==> src/rtl/prog_sequencer_if.sv <==
// ---------------------------------------------------------------------------
// prog_sequencer_if
//   Bundles the program-load port and the processor-facing outputs of
//   prog_sequencer.
//
//   Signals
//     wr_en / wr_addr / wr_data : program memory write port
//     start                     : begin a run from address 0
//     state / load / instr      : processor phase, load strobe, instruction
//     pc                        : address of the instruction being issued
//     busy / done               : run in progress / run finished (sticky)
//     step / paused             : single-step control, present only when
//                                 SEQ_SINGLE_STEP_EN is defined
//
//   Modports
//     master : drives the write port and start, observes the outputs
//     slave  : the sequencer itself
//
//   Build option: SEQ_SINGLE_STEP_EN adds step (to sequencer) and paused
//   (from sequencer).
// ---------------------------------------------------------------------------
interface prog_sequencer_if #(
    parameter int AW = 4
);
    logic          wr_en;
    logic [AW-1:0] wr_addr;
    logic [7:0]    wr_data;
    logic          start;
    logic          state;
    logic          load;
    logic [7:0]    instr;
    logic [AW-1:0] pc;
    logic          busy;
    logic          done;

`ifdef SEQ_SINGLE_STEP_EN
    logic          step;
    logic          paused;

    modport master (
        output wr_en, wr_addr, wr_data, start, step,
        input  state, load, instr, pc, busy, done, paused
    );

    modport slave (
        input  wr_en, wr_addr, wr_data, start, step,
        output state, load, instr, pc, busy, done, paused
    );
`else
    modport master (
        output wr_en, wr_addr, wr_data, start,
        input  state, load, instr, pc, busy, done
    );

    modport slave (
        input  wr_en, wr_addr, wr_data, start,
        output state, load, instr, pc, busy, done
    );
`endif
endinterface

==> src/rtl/prog_sequencer.sv <==
// ---------------------------------------------------------------------------
// prog_sequencer
//   Instruction source for the 4-bit microcode processor. A small program
//   memory is loaded through a write port; on start the sequencer walks the
//   memory from address 0, presenting each instruction with a one-cycle load
//   pulse followed by an EXEC_CYCLES-long execute window (state=1). A word
//   equal to HALT_OP, or running off the last address, ends the run.
//
//   Ports
//     clk  : rising-edge clock
//     rst  : synchronous, active-high reset (memory contents are kept)
//     bus  : prog_sequencer_if.slave
//              in : wr_en, wr_addr, wr_data, start [, step]
//              out: state, load, instr, pc, busy, done [, paused]
//
//   Parameters
//     DEPTH       : program words (DEPTH = 2**AW)
//     AW          : address width
//     EXEC_CYCLES : execute window length, 1..255
//     HALT_OP     : opcode that ends a run; never issued
//
//   Build option
//     SEQ_SINGLE_STEP_EN : after every execute window the sequencer parks in
//     PAUSE (paused=1) until a step pulse lets it advance.
//
//   All outputs come straight from registers.
// ---------------------------------------------------------------------------
module prog_sequencer #(
    parameter int         DEPTH       = 16,
    parameter int         AW          = 4,
    parameter int         EXEC_CYCLES = 4,
    parameter logic [7:0] HALT_OP     = 8'hFF
) (
    input  logic           clk,
    input  logic           rst,
    prog_sequencer_if.slave bus
);

    typedef enum logic [2:0] {
        S_IDLE,
        S_FETCH,
        S_LOAD,
        S_EXEC,
        S_DONE
`ifdef SEQ_SINGLE_STEP_EN
        , S_PAUSE
`endif
    } fsm_t;

    localparam logic [7:0]    EXEC_LAST = 8'(EXEC_CYCLES - 1);
    localparam logic [AW-1:0] PC_LAST   = AW'(DEPTH - 1);

    fsm_t          fsm_reg, fsm_next;
    logic [7:0]    cnt_reg, cnt_next;
    logic [AW-1:0] pc_reg, pc_next;
    logic [7:0]    instr_reg, instr_next;
    logic          state_reg, state_next;
    logic          load_reg, load_next;
    logic          busy_reg, busy_next;
    logic          done_reg, done_next;
`ifdef SEQ_SINGLE_STEP_EN
    logic          paused_reg, paused_next;
`endif

    // Set when the current instruction is finished and the sequencer should
    // either move to the next address or stop at the top of memory.
    logic          advance;

    logic [7:0]    mem [DEPTH];
    logic [7:0]    rd_data_reg;
    logic          wr_accept;

    assign wr_accept = bus.wr_en && !busy_reg;

    // -----------------------------------------------------------------------
    // Program memory: synchronous write, registered read.
    // The read address is the pc the FSM is about to hold, so the word is
    // already in rd_data_reg during the FETCH cycle. A write landing on the
    // same edge (e.g. together with start) is forwarded so FETCH sees it.
    // -----------------------------------------------------------------------
    always_ff @(posedge clk) begin
        if (wr_accept) begin
            mem[bus.wr_addr] <= bus.wr_data;
        end
        if (wr_accept && (bus.wr_addr == pc_next)) begin
            rd_data_reg <= bus.wr_data;
        end else begin
            rd_data_reg <= mem[pc_next];
        end
    end

    // -----------------------------------------------------------------------
    // Next-state and output logic
    // -----------------------------------------------------------------------
    always_comb begin
        fsm_next    = fsm_reg;
        cnt_next    = cnt_reg;
        pc_next     = pc_reg;
        instr_next  = instr_reg;
        state_next  = state_reg;
        load_next   = 1'b0;
        busy_next   = busy_reg;
        done_next   = done_reg;
`ifdef SEQ_SINGLE_STEP_EN
        paused_next = paused_reg;
`endif
        advance     = 1'b0;

        case (fsm_reg)
            S_IDLE, S_DONE: begin
                if (bus.start) begin
                    fsm_next  = S_FETCH;
                    pc_next   = '0;
                    busy_next = 1'b1;
                    done_next = 1'b0;
                end
            end

            S_FETCH: begin
                if (rd_data_reg == HALT_OP) begin
                    // HALT is never issued: instr keeps its previous value.
                    fsm_next  = S_DONE;
                    busy_next = 1'b0;
                    done_next = 1'b1;
                end else begin
                    instr_next = rd_data_reg;
                    load_next  = 1'b1;
                    fsm_next   = S_LOAD;
                end
            end

            S_LOAD: begin
                fsm_next   = S_EXEC;
                state_next = 1'b1;
                cnt_next   = EXEC_LAST;
            end

            S_EXEC: begin
                if (cnt_reg == '0) begin
                    state_next = 1'b0;
`ifdef SEQ_SINGLE_STEP_EN
                    fsm_next    = S_PAUSE;
                    paused_next = 1'b1;
`else
                    advance     = 1'b1;
`endif
                end else begin
                    cnt_next = cnt_reg - 8'd1;
                end
            end

`ifdef SEQ_SINGLE_STEP_EN
            S_PAUSE: begin
                if (bus.step) begin
                    paused_next = 1'b0;
                    advance     = 1'b1;
                end
            end
`endif

            default: begin
                fsm_next = S_IDLE;
            end
        endcase

        // The last address ends the run rather than wrapping to 0.
        if (advance) begin
            if (pc_reg == PC_LAST) begin
                fsm_next  = S_DONE;
                busy_next = 1'b0;
                done_next = 1'b1;
            end else begin
                pc_next  = pc_reg + 1'b1;
                fsm_next = S_FETCH;
            end
        end
    end

    // -----------------------------------------------------------------------
    // State and output registers
    // -----------------------------------------------------------------------
    always_ff @(posedge clk) begin
        if (rst) begin
            fsm_reg    <= S_IDLE;
            cnt_reg    <= '0;
            pc_reg     <= '0;
            instr_reg  <= '0;
            state_reg  <= 1'b0;
            load_reg   <= 1'b0;
            busy_reg   <= 1'b0;
            done_reg   <= 1'b0;
`ifdef SEQ_SINGLE_STEP_EN
            paused_reg <= 1'b0;
`endif
        end else begin
            fsm_reg    <= fsm_next;
            cnt_reg    <= cnt_next;
            pc_reg     <= pc_next;
            instr_reg  <= instr_next;
            state_reg  <= state_next;
            load_reg   <= load_next;
            busy_reg   <= busy_next;
            done_reg   <= done_next;
`ifdef SEQ_SINGLE_STEP_EN
            paused_reg <= paused_next;
`endif
        end
    end

    assign bus.state  = state_reg;
    assign bus.load   = load_reg;
    assign bus.instr  = instr_reg;
    assign bus.pc     = pc_reg;
    assign bus.busy   = busy_reg;
    assign bus.done   = done_reg;
`ifdef SEQ_SINGLE_STEP_EN
    assign bus.paused = paused_reg;
`endif

endmodule

==> src/flat_wrapper.sv <==
// flat-port wrapper written by rule: the top's interface ports become plain ports
module prog_sequencer_flat 
#(
    parameter int         DEPTH       = 16,
    parameter int         AW          = 4,
    parameter int         EXEC_CYCLES = 4,
    parameter logic [7:0] HALT_OP     = 8'hFF
)
  (clk, rst, bus_wr_en, bus_wr_addr, bus_wr_data, bus_start, bus_state, bus_load, bus_instr, bus_pc, bus_busy, bus_done);
  prog_sequencer_if #(.AW(AW)) bus_i ();
  input  logic clk;
  input  logic rst;
  input wire logic [$bits(bus_i.wr_en)-1:0] bus_wr_en;
  input wire logic [$bits(bus_i.wr_addr)-1:0] bus_wr_addr;
  input wire logic [$bits(bus_i.wr_data)-1:0] bus_wr_data;
  input wire logic [$bits(bus_i.start)-1:0] bus_start;
  output wire logic [$bits(bus_i.state)-1:0] bus_state;
  output wire logic [$bits(bus_i.load)-1:0] bus_load;
  output wire logic [$bits(bus_i.instr)-1:0] bus_instr;
  output wire logic [$bits(bus_i.pc)-1:0] bus_pc;
  output wire logic [$bits(bus_i.busy)-1:0] bus_busy;
  output wire logic [$bits(bus_i.done)-1:0] bus_done;
  assign bus_i.wr_en = bus_wr_en;
  assign bus_i.wr_addr = bus_wr_addr;
  assign bus_i.wr_data = bus_wr_data;
  assign bus_i.start = bus_start;
  assign bus_state = bus_i.state;
  assign bus_load = bus_i.load;
  assign bus_instr = bus_i.instr;
  assign bus_pc = bus_i.pc;
  assign bus_busy = bus_i.busy;
  assign bus_done = bus_i.done;
  prog_sequencer #(.DEPTH(DEPTH), .AW(AW), .EXEC_CYCLES(EXEC_CYCLES), .HALT_OP(HALT_OP)) u_core (.clk(clk), .rst(rst), .bus(bus_i));
endmodule
==> config.mk <==
export PLATFORM = ihp-sg13g2
export DESIGN_NAME = prog_sequencer_flat
export DESIGN_NICKNAME = d
export VERILOG_FILES = /design/src/rtl/prog_sequencer_if.sv /design/src/rtl/prog_sequencer.sv /design/src/flat_wrapper.sv
export SDC_FILE = /design/constraint.sdc
export NUM_CORES = 1
export LEC_CHECK = 0
export ABC_AREA = 1
export BUFFER_PORTS_ARGS = -buffer_cell sg13g2_buf_2
export CORE_UTILIZATION = 55
export DETAILED_ROUTE_END_ITERATION = 7
export GPL_ROUTABILITY_DRIVEN = 0
export HOLD_SLACK_MARGIN = 0.15
export PLACE_DENSITY = 0.87
export SETUP_SLACK_MARGIN = 0.5
export SLEW_MARGIN = 20
export SYNTH_ARGS = -nofsm -noshare
export SYNTH_HDL_FRONTEND = slang
export SYNTH_SLANG_ARGS = --single-unit
==> constraint.sdc <==
create_clock -name clk -period 1.7 [get_ports clk]
set_input_delay 0.255 -clock clk [delete_from_list [all_inputs] [get_ports clk]]
set_output_delay 0.255 -clock clk [all_outputs]
set_load 0.01 [all_outputs]
== Yosys cells after proc, flatten, opt, wreduce, memory -nomap -nowiden ==
Memories as Yosys holds them, arrays and structs flattened. A register that Yosys moved wholly into a read port is not among the register bits.
Index checks and enable logic that the tools add are counted.
Cells by class
  eq/ne operators: 10
  reduce and logical (&&, ||, !) cells: 11
  bitwise logic cells: 2
  $add $sub $neg: 2
  mux-type cells: 28
Operators with widths (number)
  4-bit two-way mux: 4
  8-bit case mux with 2 select lines: 1
  1-bit two-way mux: 14
  3-bit two-way mux: 4
  3-bit case mux with 4 select lines: 1
  8-bit == test (second input constant): 1
  8-bit zero test: 1
  8-bit two-way mux: 1
  2-bit AND reduction: 4
  8-bit by 1-bit subtractor with 8-bit output (second input constant): 1
  3-bit by 2-bit == test with 1-bit output (second input constant): 2
  1-bit case mux with 2 select lines: 3
  4-bit by 1-bit adder with 4-bit output (second input constant): 1
  4-bit == test (second input constant): 1
  2-bit by 1-bit inequality test with 1-bit output (second input constant): 2
  2-bit OR reduction: 2
  3-bit by 1-bit == test with 1-bit output (second input constant): 1
  3-bit == test (second input constant): 1
  3-bit zero test: 1
  3-bit by 2-bit inequality test with 1-bit output (second input constant): 1
  2-bit inequality test (second input constant): 1
  1-bit inverter: 2
  2-bit nonzero test: 1
  1-bit logical AND: 1
  1-bit zero test: 1
Word-level totals
  memory bits (writable): 128
  output and inout port bits: 16
  memories: 1
  register bits: 27
  logic and storage cells: 62
  input bits: 16
Memory list
  u_core.mem: words 16, bits a word 8, read ports 1, clocked after memory_dff 1, write ports 1, RTL line prog_sequencer.sv:69  | logic [7:0] mem [DEPTH];

== Depth between registers and ports, before layout ==
Gate-level depths: netlist (run 1).
  depth in word-level cells: 5
  depth in mapped cells: 16
  gate-level depth less buffers: 14

== Least setup slack after synthesis (run 1) ==
OpenSTA, ideal clock, no wires.
  path type: register to register
  from: register (tool-made name)
  to: register u_core.instr_reg[2] (netlist: u_core.bus.instr[2])
  slack: 0.428 ns
  clock period less this slack: 1.272 ns
  required time: 1.582 ns
  buffers on the path: 3
  stages on the path, launching flop included: 16
  setup time: 0.118 ns
  arrival time: 1.154 ns
  cells stage by stage: dfrbpq_1 > buf_8 > buf_8 > buf_4 > o21ai_1 > nand2_1 > nand3_1 > nand3_1 > nand2_1 > nand2_1 > nor2_1 > nand2_2 > nand2_2 > inv_2 > nor2_1 > nor2_1
RTL lines
  end signal, assigned: RTL line prog_sequencer.sv:199  | instr_reg <= instr_next;
  end, declared: RTL line prog_sequencer.sv:56  | logic [7:0] instr_reg, instr_next;

== Worst setup path in the final report (run 1) ==
  from: register u_core.cnt_reg[1]
  to: register u_core.cnt_reg[4]
Between the ends
  cells in the longest elaborated chain, start to end: 3
  elaborated cells between the ends (all ways): 6
  classes of those cells: 1 x add/sub; 1 x eq/ne; 2 x mux; 2 x reduce/logical
Ends and longest elaborated chain
  start, declared: RTL line prog_sequencer.sv:54  | logic [7:0] cnt_reg, cnt_next;
  start signal, assigned: RTL line prog_sequencer.sv:197  | cnt_reg <= cnt_next;
  8-bit by 1-bit subtractor with 8-bit output or 8-bit zero test (tied branches): RTL line prog_sequencer.sv:148, prog_sequencer.sv:139
  8-bit two-way mux or 2-bit inequality test (tied branches)
  8-bit case mux with 2 select lines or 2-bit AND reduction (tied branches)
Several ways; a longest one is shown, not always the timed one. The select of a mux whose other input is x is not followed.
A chain may end at the register's enable or synchronous reset.

==> metrics.md, run 1 <==
| Metric | Value |
|---|---|
| IO buf count | 31 |
| Seq pwr share | 0.521 |
| Synthesized area per cell | 14.91 um^2 |
| Commonest cells after routing, fill and taps aside | 226 x nand2_1, 159 x tiehi, 156 x dfrbpq_1 |
| Share of layout cells above drive strength 1 | 0.1674 |
| Residual DRC | 0 |
| 1st-iter DRT viols | 701 |
| Final Slew Violations | 0 |
| Maximum fanout along the worst path | 2 |
| Worst rel slew slack | 0.8851 |
| Critical register-to-register path startpoint | u_core.cnt_reg[1] |
| Unique cell type count in the Yosys netlist | 27 |
| All-Layer GR Usage | 0.1088 |
| Drt via density | around 6.0 |
| Worst Hold Depth | 3 |
| Largest net degree at the start of global routing | 17 |
| HP Start | bus_wr_data[7] |
| Max-fanout violation count | 1 |
| Area grow syn2layout | 31.45% |
| IO Pins | 32 |
| CTS max path bufs | 3 |
| Int Pwr | 0.009819 W |
| Cell Pwr Density | ~670 nW/um^2 |
| Failing checks | fanout limit |
| Setup repair after global routing missed its margin | true |
| Switching Fraction | 0.2177 |
| # setup viols final | 0 |
| Worst Setup End Kind | register |
| CP required | 1940 ps |
| Util after Layout | 0.7367 |
| Max_cap viols | 0 |
| Layout Skew | between 9 and 10 ps |
| Antenna violations before repair | 0 |
| Status | finished with violations |
| ANT cells | 0 |
| Worst-path clk slew | 30 ps |
| Worst VDD drop | 26.75 mV |
| Final hold vios | 0 |
| CP Launch Type | register |
| Remaining antenna violation count after routing | 0 |
| #FFs+latches synth | roughly 160 |
| Fmax | 621.9 MHz |
| Initial Utilization | 0.5605 |
| Mapped Area | around 14,000 um^2 |
| Die Wd | 196.0 um |
| Crit Path Class | reg2reg |
| Min-Delay Path Class | in2reg |
| Start point of the critical path | u_core.cnt_reg[1] |
| FP Rows | 42 |
| Vias | a little under 8,000 |
| Cells after Synth | 957 |
| R2R depth | 15 |
| Root buffer cell | buf_8 |
| Nets | 1,337 |
| Sw power | 0.002733 W |
| CTS buffer count | 49 |
| Post-synthesis sequential area ratio | 0.5460 |
| Commonest non-fill, non-tap cell in the layout | nand2_1 |
| Lkg Pwr | approximately 580 nW |
| Total core area | about 25,000 um^2 |
| H-tree depth | 5 |
| Grt total ovfl | 0 |
| Footprint of the multi-input gates | 5679 um^2 |
| Vias in the first global route | 7,306 |
| Post-route minimum period | 1608 ps |
| Share of power burned in combinational logic | 0.155 |
| Register area | 7795 um^2 |
| Max FFs per register | 128 |
| Worst slew pin tran | 288.1 ps |
| Detailed Route WL | 32,630 um |
| Clk Latency, worst-skew pair | 380 ps |
| Die Height | 196.0 um |
| CTS sink count | 159 |
| Final period utilization | 0.9459 |
| Filler instances | 1,012 |
| DR WL/cell | 24.72 um |
| Total negative slack | 0 ps |
| Clock network fraction of total power | 0.324 |
| CTS tree | done |
| Arrival time worst endpoint | about 1900 ps |
| Global-route wire length before repair | 48,570 um |
| DRT Pass-1 Iters | 5 |
| DP HPWL | 20,550 um |
| Die area | 38,430 um^2 |
| TAP cells | 0 |
| Syn. warnings | 1 |
[power by group through the flow]
stage	sequential [W]	clock [W]	combinational, W
3_5_place_dp	0.00655	0	0.00145
5_1_grt	0.00660	0.00426	0.00213
3_3_place_gp	0.00653	0	0.00139
4_1_cts	0.00652	0.00406	0.00174
6_report	0.00654	0.00407	0.00194
2_1_floorplan	0.00644	0	0.00107
[kinds of logic (layout without fill, tap and decap cells)]
family                 Yosys count  count (layout)  synth area share
AO/OA/AOI/OAI                  187             187            0.1201
XOR/XNOR                         1               1          0.001018
buffers and inverters          150             355           0.07301
flip-flops                     159             159            0.5460
other                            1             159         0.0005088
AND/OR/NAND/NOR                459             459            0.2593
[synthesized netlist by cell type]
| library cell | number | area, um^2 |
|---|---|---|
| a22oi_1 | 1 | 10.85 |
| nor2_2 | 4 | 43.55 |
| nand2_1 | 253 | 1836 |
| nand2b_1 | 37 | 335.7 |
| nor2_1 | 44 | 319.3 |
| a21o_1 | 1 | 12.70 |
| tiehi | 1 | 7.258 |
| nand2b_2 | 1 | 14.52 |
| a221oi_1 | 2 | 29.03 |
| a21oi_1 | 33 | 299.4 |
| dfrbpq_1 | 159 | 7789 |
| xnor2_1 | 1 | 14.52 |
| buf_2 | 13 | 117.9 |
| buf_1 | 36 | 261.3 |
| o21ai_1 | 150 | 1361 |
| or2_1 | 1 | 9.072 |
| inv_2 | 4 | 29.03 |
| buf_4 | 7 | 101.6 |
| nand3b_1 | 16 | 203.2 |
| inv_1 | 87 | 473.6 |
| buf_8 | 2 | 47.17 |
| nand3_1 | 79 | 716.7 |
| inv_4 | 1 | 10.89 |
| nand2_2 | 2 | 21.77 |
| and2_1 | 4 | 36.29 |
| nor2b_1 | 7 | 63.50 |
| nor3_1 | 11 | 99.79 |
[path summary, 6_finish.rpt]
kind / to / slack (ps)
worst max register to register: u_core.cnt_reg[4] / 90
worst min register to register: u_core.mem[6][6] / 280
worst min-delay path: u_core.mem[12][7] / 170
worst max-delay path: u_core.cnt_reg[4] / 90
[layout make-up]
cell class                 instances  share of cell area
sequential                       159              0.4157
multi-input combinational        647              0.3029
timing repair buffer             213              0.1110
clock buffer                      49             0.08021
tie                              159             0.06154
inverter                          92             0.02845
clock inverter                     1           0.0002903
[routing by layer]
metal   routed length, um  vias up  track usage
Metal2              16830     3588       0.2967
Metal4               3583        7     0.008777
Metal3              12140      522       0.1480
Metal5                 72        -            0
Metal1                  -     3779            -
[worst max-delay path, cell delays in order (launching register included)]
cell      delay (ps)
dfrbpq_1         190
nor2_2            70
nand3_1          160
nor2_2           130
buf_2            110
buf_1             60
buf_1             70
buf_1             60
buf_1             60
buf_1             70
buf_1             80
buf_1             70
buf_1             70
buf_1             70
o21ai_1           90
a21oi_2          100
[repair_timing]
action	4_1_cts	5_1_grt
endpoints found under the hold margin	9	3
setup buffers	57	18
hold buffers	3	1
setup endpoints to repair	136	90
pin swaps	34	23
gates resized for setup	76	59
[metrics by stage]
stage	cells	power (W)	worst slack [ps]	hold WS (ps)	cell area, um^2
2_1_floorplan	1115	0.007509	472.0	265.7	15540
3_3_place_gp	1191	0.007917	154.6	275.3	16020
3_5_place_dp	1191	0.008000	93.31	280.4	16020
4_1_cts	1301	0.01232	260.7	157.5	18390
5_1_grt	1320	0.01300	3.702	158.4	18750
6_report	1320	0.01255	91.90	171.8	18750
Power figures use the tool's default switching activity.
==> inputs of run 2 (changes only) <==
- ABC_AREA: 1 -> not set
- CTS_CLUSTER_DIAMETER: not set -> 80
==> metrics.md, run 2 <==
| Metric | Value |
|---|---|
| 1st-iter DRT viols | 397 (-43%) |
| Share of layout cells above drive strength 1 | 0.1908 (+0.02342) |
| #FFs+latches synth | 159 (unchanged) |
| Max FFs per register | 128 (unchanged) |
| Mapped Area | 13,620 um^2 (-4.5%) |
| CTS max path bufs | 3 (unchanged) |
| Worst Setup End Kind | register |
| Fmax | 618.6 MHz (-0.52%) |
| Layout Skew | 6.636 ps (-3.317 ps) |
| Total core area | 24,330 um^2 (-4.4%) |
| Nets | 913 (-32%) |
| All-Layer GR Usage | 0.09869 (-0.01012) |
| Min-Delay Path Class | in2reg |
| DRT Pass-1 Iters | 4 (-1) |
| Cell Pwr Density | 676.1 nW/um^2 (+1.0%) |
| # setup viols final | 0 (unchanged) |
| CTS buffer count | 49 (unchanged) |
| Worst-path clk slew | 30 ps (about the same) |
| Final hold vios | 0 (unchanged) |
| Final period utilization | 0.9509 (+0.004974) |
| Residual DRC | 0 (unchanged) |
| Detailed Route WL | 27,910 um (-14%) |
| Root buffer cell | buf_8 |
| DP HPWL | 17,860 um (-13%) |
| Worst slack, placed | 40.34 ps (-52.97 ps) |
| ANT cells | 0 (unchanged) |
| Clk Latency, worst-skew pair | 370 ps (about the same) |
| Antenna violations before repair | 0 (unchanged) |
| Unique cell type count in the Yosys netlist | 31 (+15%) |
| Setup repair after global routing missed its margin | true |
| Post-synthesis sequential area ratio | 0.5720 (+0.02599) |
| Crit Path Class | reg2reg |
| Die Height | 192.3 um (-1.9%) |
| CP required | 1910 ps (-30 ps) |
| Failing checks | fanout limit |
| Synthesized area per cell | 24.32 um^2 (+63%) |
| Post-synthesis cell type with the largest combined area | dfrbpq_1 |
| DR WL Metal4 | 1587 um (-56%) |
| Status | finished with violations |
| R2R depth | 10 (-5) |
| Worst slew pin tran | 422.1 ps (+134.0 ps) |
| Max_cap viols | 0 (unchanged) |
| Global-route wire length before repair | 40,750 um (-16%) |
| IO Pins | 32 (unchanged) |
| Metal3 wire len | 10,730 um (-12%) |
| DR WL/cell | 31.15 um (+26%) |
| Lkg Pwr | 581.4 nW (+0.98%) |
| Worst VDD drop | 11.39 mV (-57%) |
| Vias | 5,554 (-30%) |
| Arrival time worst endpoint | 1830 ps (-20 ps) |
| Syn. warnings | 1 (unchanged) |
| Largest net degree at the start of global routing | 17 (unchanged) |
| Worst rel slew slack | 0.8316 (-0.05346) |
| IO buf count | 31 (unchanged) |
| FP Rows | 41 (-2.4%) |
| Worst Hold Depth | 3 (unchanged) |
| Setup ws final | 83.44 ps (-8.456 ps) |
| CTS tree | done |
| Commonest cells after routing, fill and taps aside | 159 x tiehi, 151 x dfrbpq_1, 134 x mux2_1 |
| H-tree depth | 5 (unchanged) |
| Top cells by count, synth | 159 x dfrbpq_1, 135 x mux2_1, 40 x buf_1 |
| Area grow syn2layout | 30.11% |
| CP Launch Type | register |
| Share of the synthesized area in the top cell type | 0.5720 (+0.02599) |
| Drt via density | 6.199 (+3.6%) |
| Remaining antenna violation count after routing | 0 (unchanged) |
| Top cells by area, synth | dfrbpq_1 57%, mux2_1 18%, mux4_1 9.0% |
| TAP cells | 0 (unchanged) |
| Maximum fanout along the worst path | 6 (+4) |
| Die area | 37,000 um^2 (-3.7%) |
| Grt total ovfl | 0 (unchanged) |
| Vias in the first global route | 5,503 (-25%) |
| Worst hold margin | 270.2 ps (+98.38 ps) |
| Initial Utilization | 0.5598 (-0.0006683) |
| Post-route minimum period | 1617 ps (+8.456 ps) |
| Cells after Synth | 560 (-41%) |
| Metal2 Wirelength | 15,560 um (-7.5%) |
| Final Slew Violations | 0 (unchanged) |
| CTS sink count | 159 (unchanged) |
| Main flop type after synthesis | dfrbpq_1 |
| Most frequent cell after synthesis | dfrbpq_1 |
| Commonest non-fill, non-tap cell in the layout | tiehi |
| Die Wd | 192.3 um (-1.9%) |
| Max-fanout violation count | 1 (unchanged) |
## run 2: cell count changes after synthesis, moves of 7 or more
| cell | delta |
|---|---|
| nand2_1 | -237 |
| mux2_1 | +135 |
| o21ai_1 | -134 |
| nand3_1 | -74 |
| inv_1 | -67 |
| nand2b_1 | -34 |
| mux4_1 | +32 |
| nor2_1 | -22 |
| a21oi_1 | -17 |
| nand3b_1 | -14 |
| a22oi_1 | +12 |
| buf_2 | -8 |
| nor2b_1 | +7 |
## run 2: logic make-up after synthesis
family                 synth area share
buffers and inverters           0.04690
AOI/OAI and AO/OA               0.04100
DFF                              0.5720
other                         0.0005330
muxes                            0.2694
and+or+nand+nor                 0.07009
## run 2: final timing paths
| check | from | to | slack, ps |
|---|---|---|---|
| setup reg to reg | register | u_core.bus.instr[4] | 80 |
| hold reg to reg | u_core.bus.instr[5] | u_core.bus.instr[5] | 290 |
| setup / recovery | register | u_core.bus.instr[4] | 80 |
| hold / removal | bus_wr_data[1] | u_core.mem[13][1] | 270 |
## run 2: worst max-delay path: stages, from the launching register on
cell      delay [ps]
dfrbpq_2         220
buf_8            110
buf_16            80
mux4_1           260
nand2_2           40
o21ai_1           60
a221oi_1         190
buf_2            140
or4_1            110
nand2_2           80
a221oi_1         170
## run 2: final cells by class
| type | count | area, um^2 |
|---|---|---|
| tie | 159 | 1154 |
| timing repair buffer | 182 | 1820 |
| clock inverter | 1 | 5.443 |
| clock buffer | 49 | 1504 |
| inverter | 20 | 108.9 |
| multi-input combinational | 326 | 5322 |
| sequential | 159 | 7804 |
| fill | 857 | 6608 |
## run 2: layer usage
layer / track usage / up-vias / share of wire
Metal4: 0.006148 / 6 / 0.057
Metal2: 0.2652 / 2616 / 0.56
Metal5: 0 / - / 0.0014
Metal3: 0.1377 / 241 / 0.38
Metal1: - / 2691 / -
## run 2: timing repair
item,4_1_cts,5_1_grt
setup buffers,32,41
hold endpoints to repair,18,0
pin swaps,21,24
gates cloned,0,0
hold buffers,8,0
resized for setup,36,38
endpoints found under the setup margin,143,127
## run 2: power breakdown
| part | total (W) | internal [W] | switching, W |
|---|---|---|---|
| Combinational | 0.00139 | 0.000798 | 0.000590 |
| Clock | 0.00405 | 0.00279 | 0.00126 |
| Sequential | 0.00654 | 0.00620 | 0.000340 |
| Total | 0.0120 | 0.00979 | 0.00219 |
## run 2: stage by stage
| stage | total power (W) | instances | util | setup TNS [ps] | instance area (um^2) |
|---|---|---|---|---|---|
| detailed placement | 0.007739 | 765 | 0.6229 | 0 | 15150 |
| global route | 0.01234 | 896 | 0.7284 | -26.54 | 17720 |
| finish | 0.01198 | 896 | 0.7284 | 0 | 17720 |
| floorplan | 0.007383 | 718 | - | 0 | 14800 |
| global placement | 0.007651 | 765 | 0.6229 | 0 | 15150 |
| CTS | 0.01188 | 855 | 0.7073 | 0 | 17210 |
==> inputs of run 3 (changes only) <==
- BUFFER_PORTS_ARGS: -buffer_cell sg13g2_buf_2 -> -buffer_cell sg13g2_buf_1
==> metrics.md, run 3 (same netlist as run 2, synthesis figures left out) <==
| Metric | Value |
|---|---|
| Arrival time worst endpoint | 2000 ps (+170 ps) |
| Detailed Route WL | 32,040 um (+15%) |
| Worst slack, placed | -32.60 ps (-72.94 ps) |
| Total power | 0.01216 W (+1.5%) |
| Max-fanout violation count | 1 (unchanged) |
| TAP cells | 0 (unchanged) |
| Worst-path clk slew | 30 ps (about the same) |
| Drt via density | 6.559 (+5.8%) |
| Metal3 wire len | 11,450 um (+6.7%) |
| Cell Pwr Density | 674.7 nW/um^2 (-0.21%) |
| Metal2 Wirelength | 16,960 um (+9.0%) |
| Setup ws final | -57.13 ps (-140.6 ps) |
| Die Height | 192.3 um (unchanged) |
| DP HPWL | 17,990 um (+0.69%) |
| Final Slew Violations | 0 (unchanged) |
| Max_cap viols | 0 (unchanged) |
| Clk Latency, worst-skew pair | 380 ps (about the same) |
| Crit path largest cell delay | 310 ps (+50 ps) |
| Crit Path Class | reg2reg |
| ANT cells | 0 (unchanged) |
| Post-route minimum period | 1757 ps (+140.6 ps) |
| Share of layout cells above drive strength 1 | 0.1698 (-0.02104) |
| H-tree depth | 5 (unchanged) |
| All-Layer GR Usage | 0.1036 (+0.004893) |
| Maximum fanout along the worst path | 5 (-1) |
| DR WL Metal4 | 3616 um (+130%) |
| FP Rows | 41 (unchanged) |
| CP delay by family, top | simple AND/OR/NAND/NOR gates |
| Antenna violations before repair | 0 (unchanged) |
| Total core area | 24,330 um^2 (unchanged) |
| Lkg Pwr | 571.5 nW (-1.7%) |
| Setup repair after global routing missed its margin | true |
| Initial Utilization | 0.5598 (unchanged) |
| Total negative slack | -197.4 ps (-197.4 ps) |
| 1st-iter DRT viols | 621 (+56%) |
| Worst VDD drop | 5.683 mV (-50%) |
| CTS tree | done |
| IO Pins | 32 (unchanged) |
| Largest net degree at the start of global routing | 17 (unchanged) |
| # setup viols final | 10 (+10) |
| Die area | 37,000 um^2 (unchanged) |
| Global-route wire length before repair | 42,510 um (+4.3%) |
| DRT Pass-1 Iters | 5 (+1) |
| Commonest non-fill, non-tap cell in the layout | tiehi |
| CTS sink count | 159 (unchanged) |
| Vias in the first global route | 5,617 (+2.1%) |
| Vias | 5,910 (+6.4%) |
| Crit-path slowest cell | mux4_1 |
| Failing checks | fanout limit, setup timing |
| Layout Skew | 14.37 ps (+7.732 ps) |
| Min-Delay Path Class | in2reg |
| CTS buffer count | 49 (unchanged) |
| Max FFs per register | 128 (unchanged) |
| Crit path cell chain | buf_8, buf_8, mux4_1, nand2_2, nand3_1, o21ai_1, or4_1, buf_1, nand3_1, a21oi_1 |
| Worst rel slew slack | 0.7837 (-0.04790) |
| Status | finished with violations |
| Residual DRC | 0 (unchanged) |
| Grt total ovfl | 0 (unchanged) |
| WP buf/inv | 3 (unchanged) |
| Nets | 918 (+0.55%) |
| Worst slew pin tran | 542.3 ps (+120.1 ps) |
| DR WL/cell | 35.55 um (+14%) |
| Root buffer cell | buf_8 |
| Area grow syn2layout | 32.39% |
| CTS max path bufs | 3 (unchanged) |
| Die Wd | 192.3 um (unchanged) |
| IO buf count | 31 (unchanged) |
| Worst Setup End Kind | register |
| Final period utilization | 1.034 (+0.08269) |
| CP required | 1940 ps (+30 ps) |
| Final hold vios | 0 (unchanged) |
| CP Launch Type | register |
| Fmax | 569.1 MHz (-8.0%) |
| Commonest cells after routing, fill and taps aside | 159 x tiehi, 151 x dfrbpq_1, 135 x mux2_1 |
| Remaining antenna violation count after routing | 0 (unchanged) |
[run 3: stage by stage]
step	area (um^2)	std cells	hold slack [ps]	util
2_1_floorplan	14800	718	279.9	-
3_3_place_gp	15080	757	291.6	0.6200
3_5_place_dp	15080	757	293.0	0.6200
4_1_cts	17240	856	200.2	0.7088
5_1_grt	18030	901	245.3	0.7411
6_report	18030	901	266.9	0.7411
[run 3: where the power goes]
group	internal [W]	total [W]	switching, W
logic	0.000815	0.00147	0.000652
registers	0.00620	0.00661	0.000406
clock network	0.00279	0.00409	0.00130
[run 3: area by class of cell]
cell class                      instances  area, um^2
Inverter                               20       110.7
Tie cell                              159        1154
Clock inverter                          1       5.443
Clock buffer                           49        1504
Fill cell                             845        6298
Timing Repair Buffer                  187        2103
Sequential cell                       159        7804
Multi-Input combinational cell        326        5347
[run 3: path summary, 6_finish.rpt]
check	startpoint	endpoint	slack, ps	depth (start not counted)
min reg2reg	u_core.bus.instr[5]	u_core.bus.instr[5]	300	2
min	bus_wr_data[5]	u_core.mem[15][5]	270	3
max reg2reg	register	u_core.bus.instr[2]	-60	10
max	register	u_core.bus.instr[2]	-60	10
[run 3: repair_timing]
item	CTS	global route
hold buffers	7	0
endpoints found under the setup margin	152	139
setup buffers	42	45
pin swaps	21	20
hold endpoints to repair	21	0
gates resized for setup	44	58
[run 3: per-layer routing]
metal	part of all wire	GRT usage	vias up
Metal1	-	-	2697
Metal4	0.11	0.01398	8
Metal2	0.53	0.2736	2790
Metal3	0.36	0.1424	415
Metal5	0.00022	0	-
[run 3: worst min-delay path, stage by stage]
cell	delay, ps
buf_1	60
buf_1	140
mux2_1	140
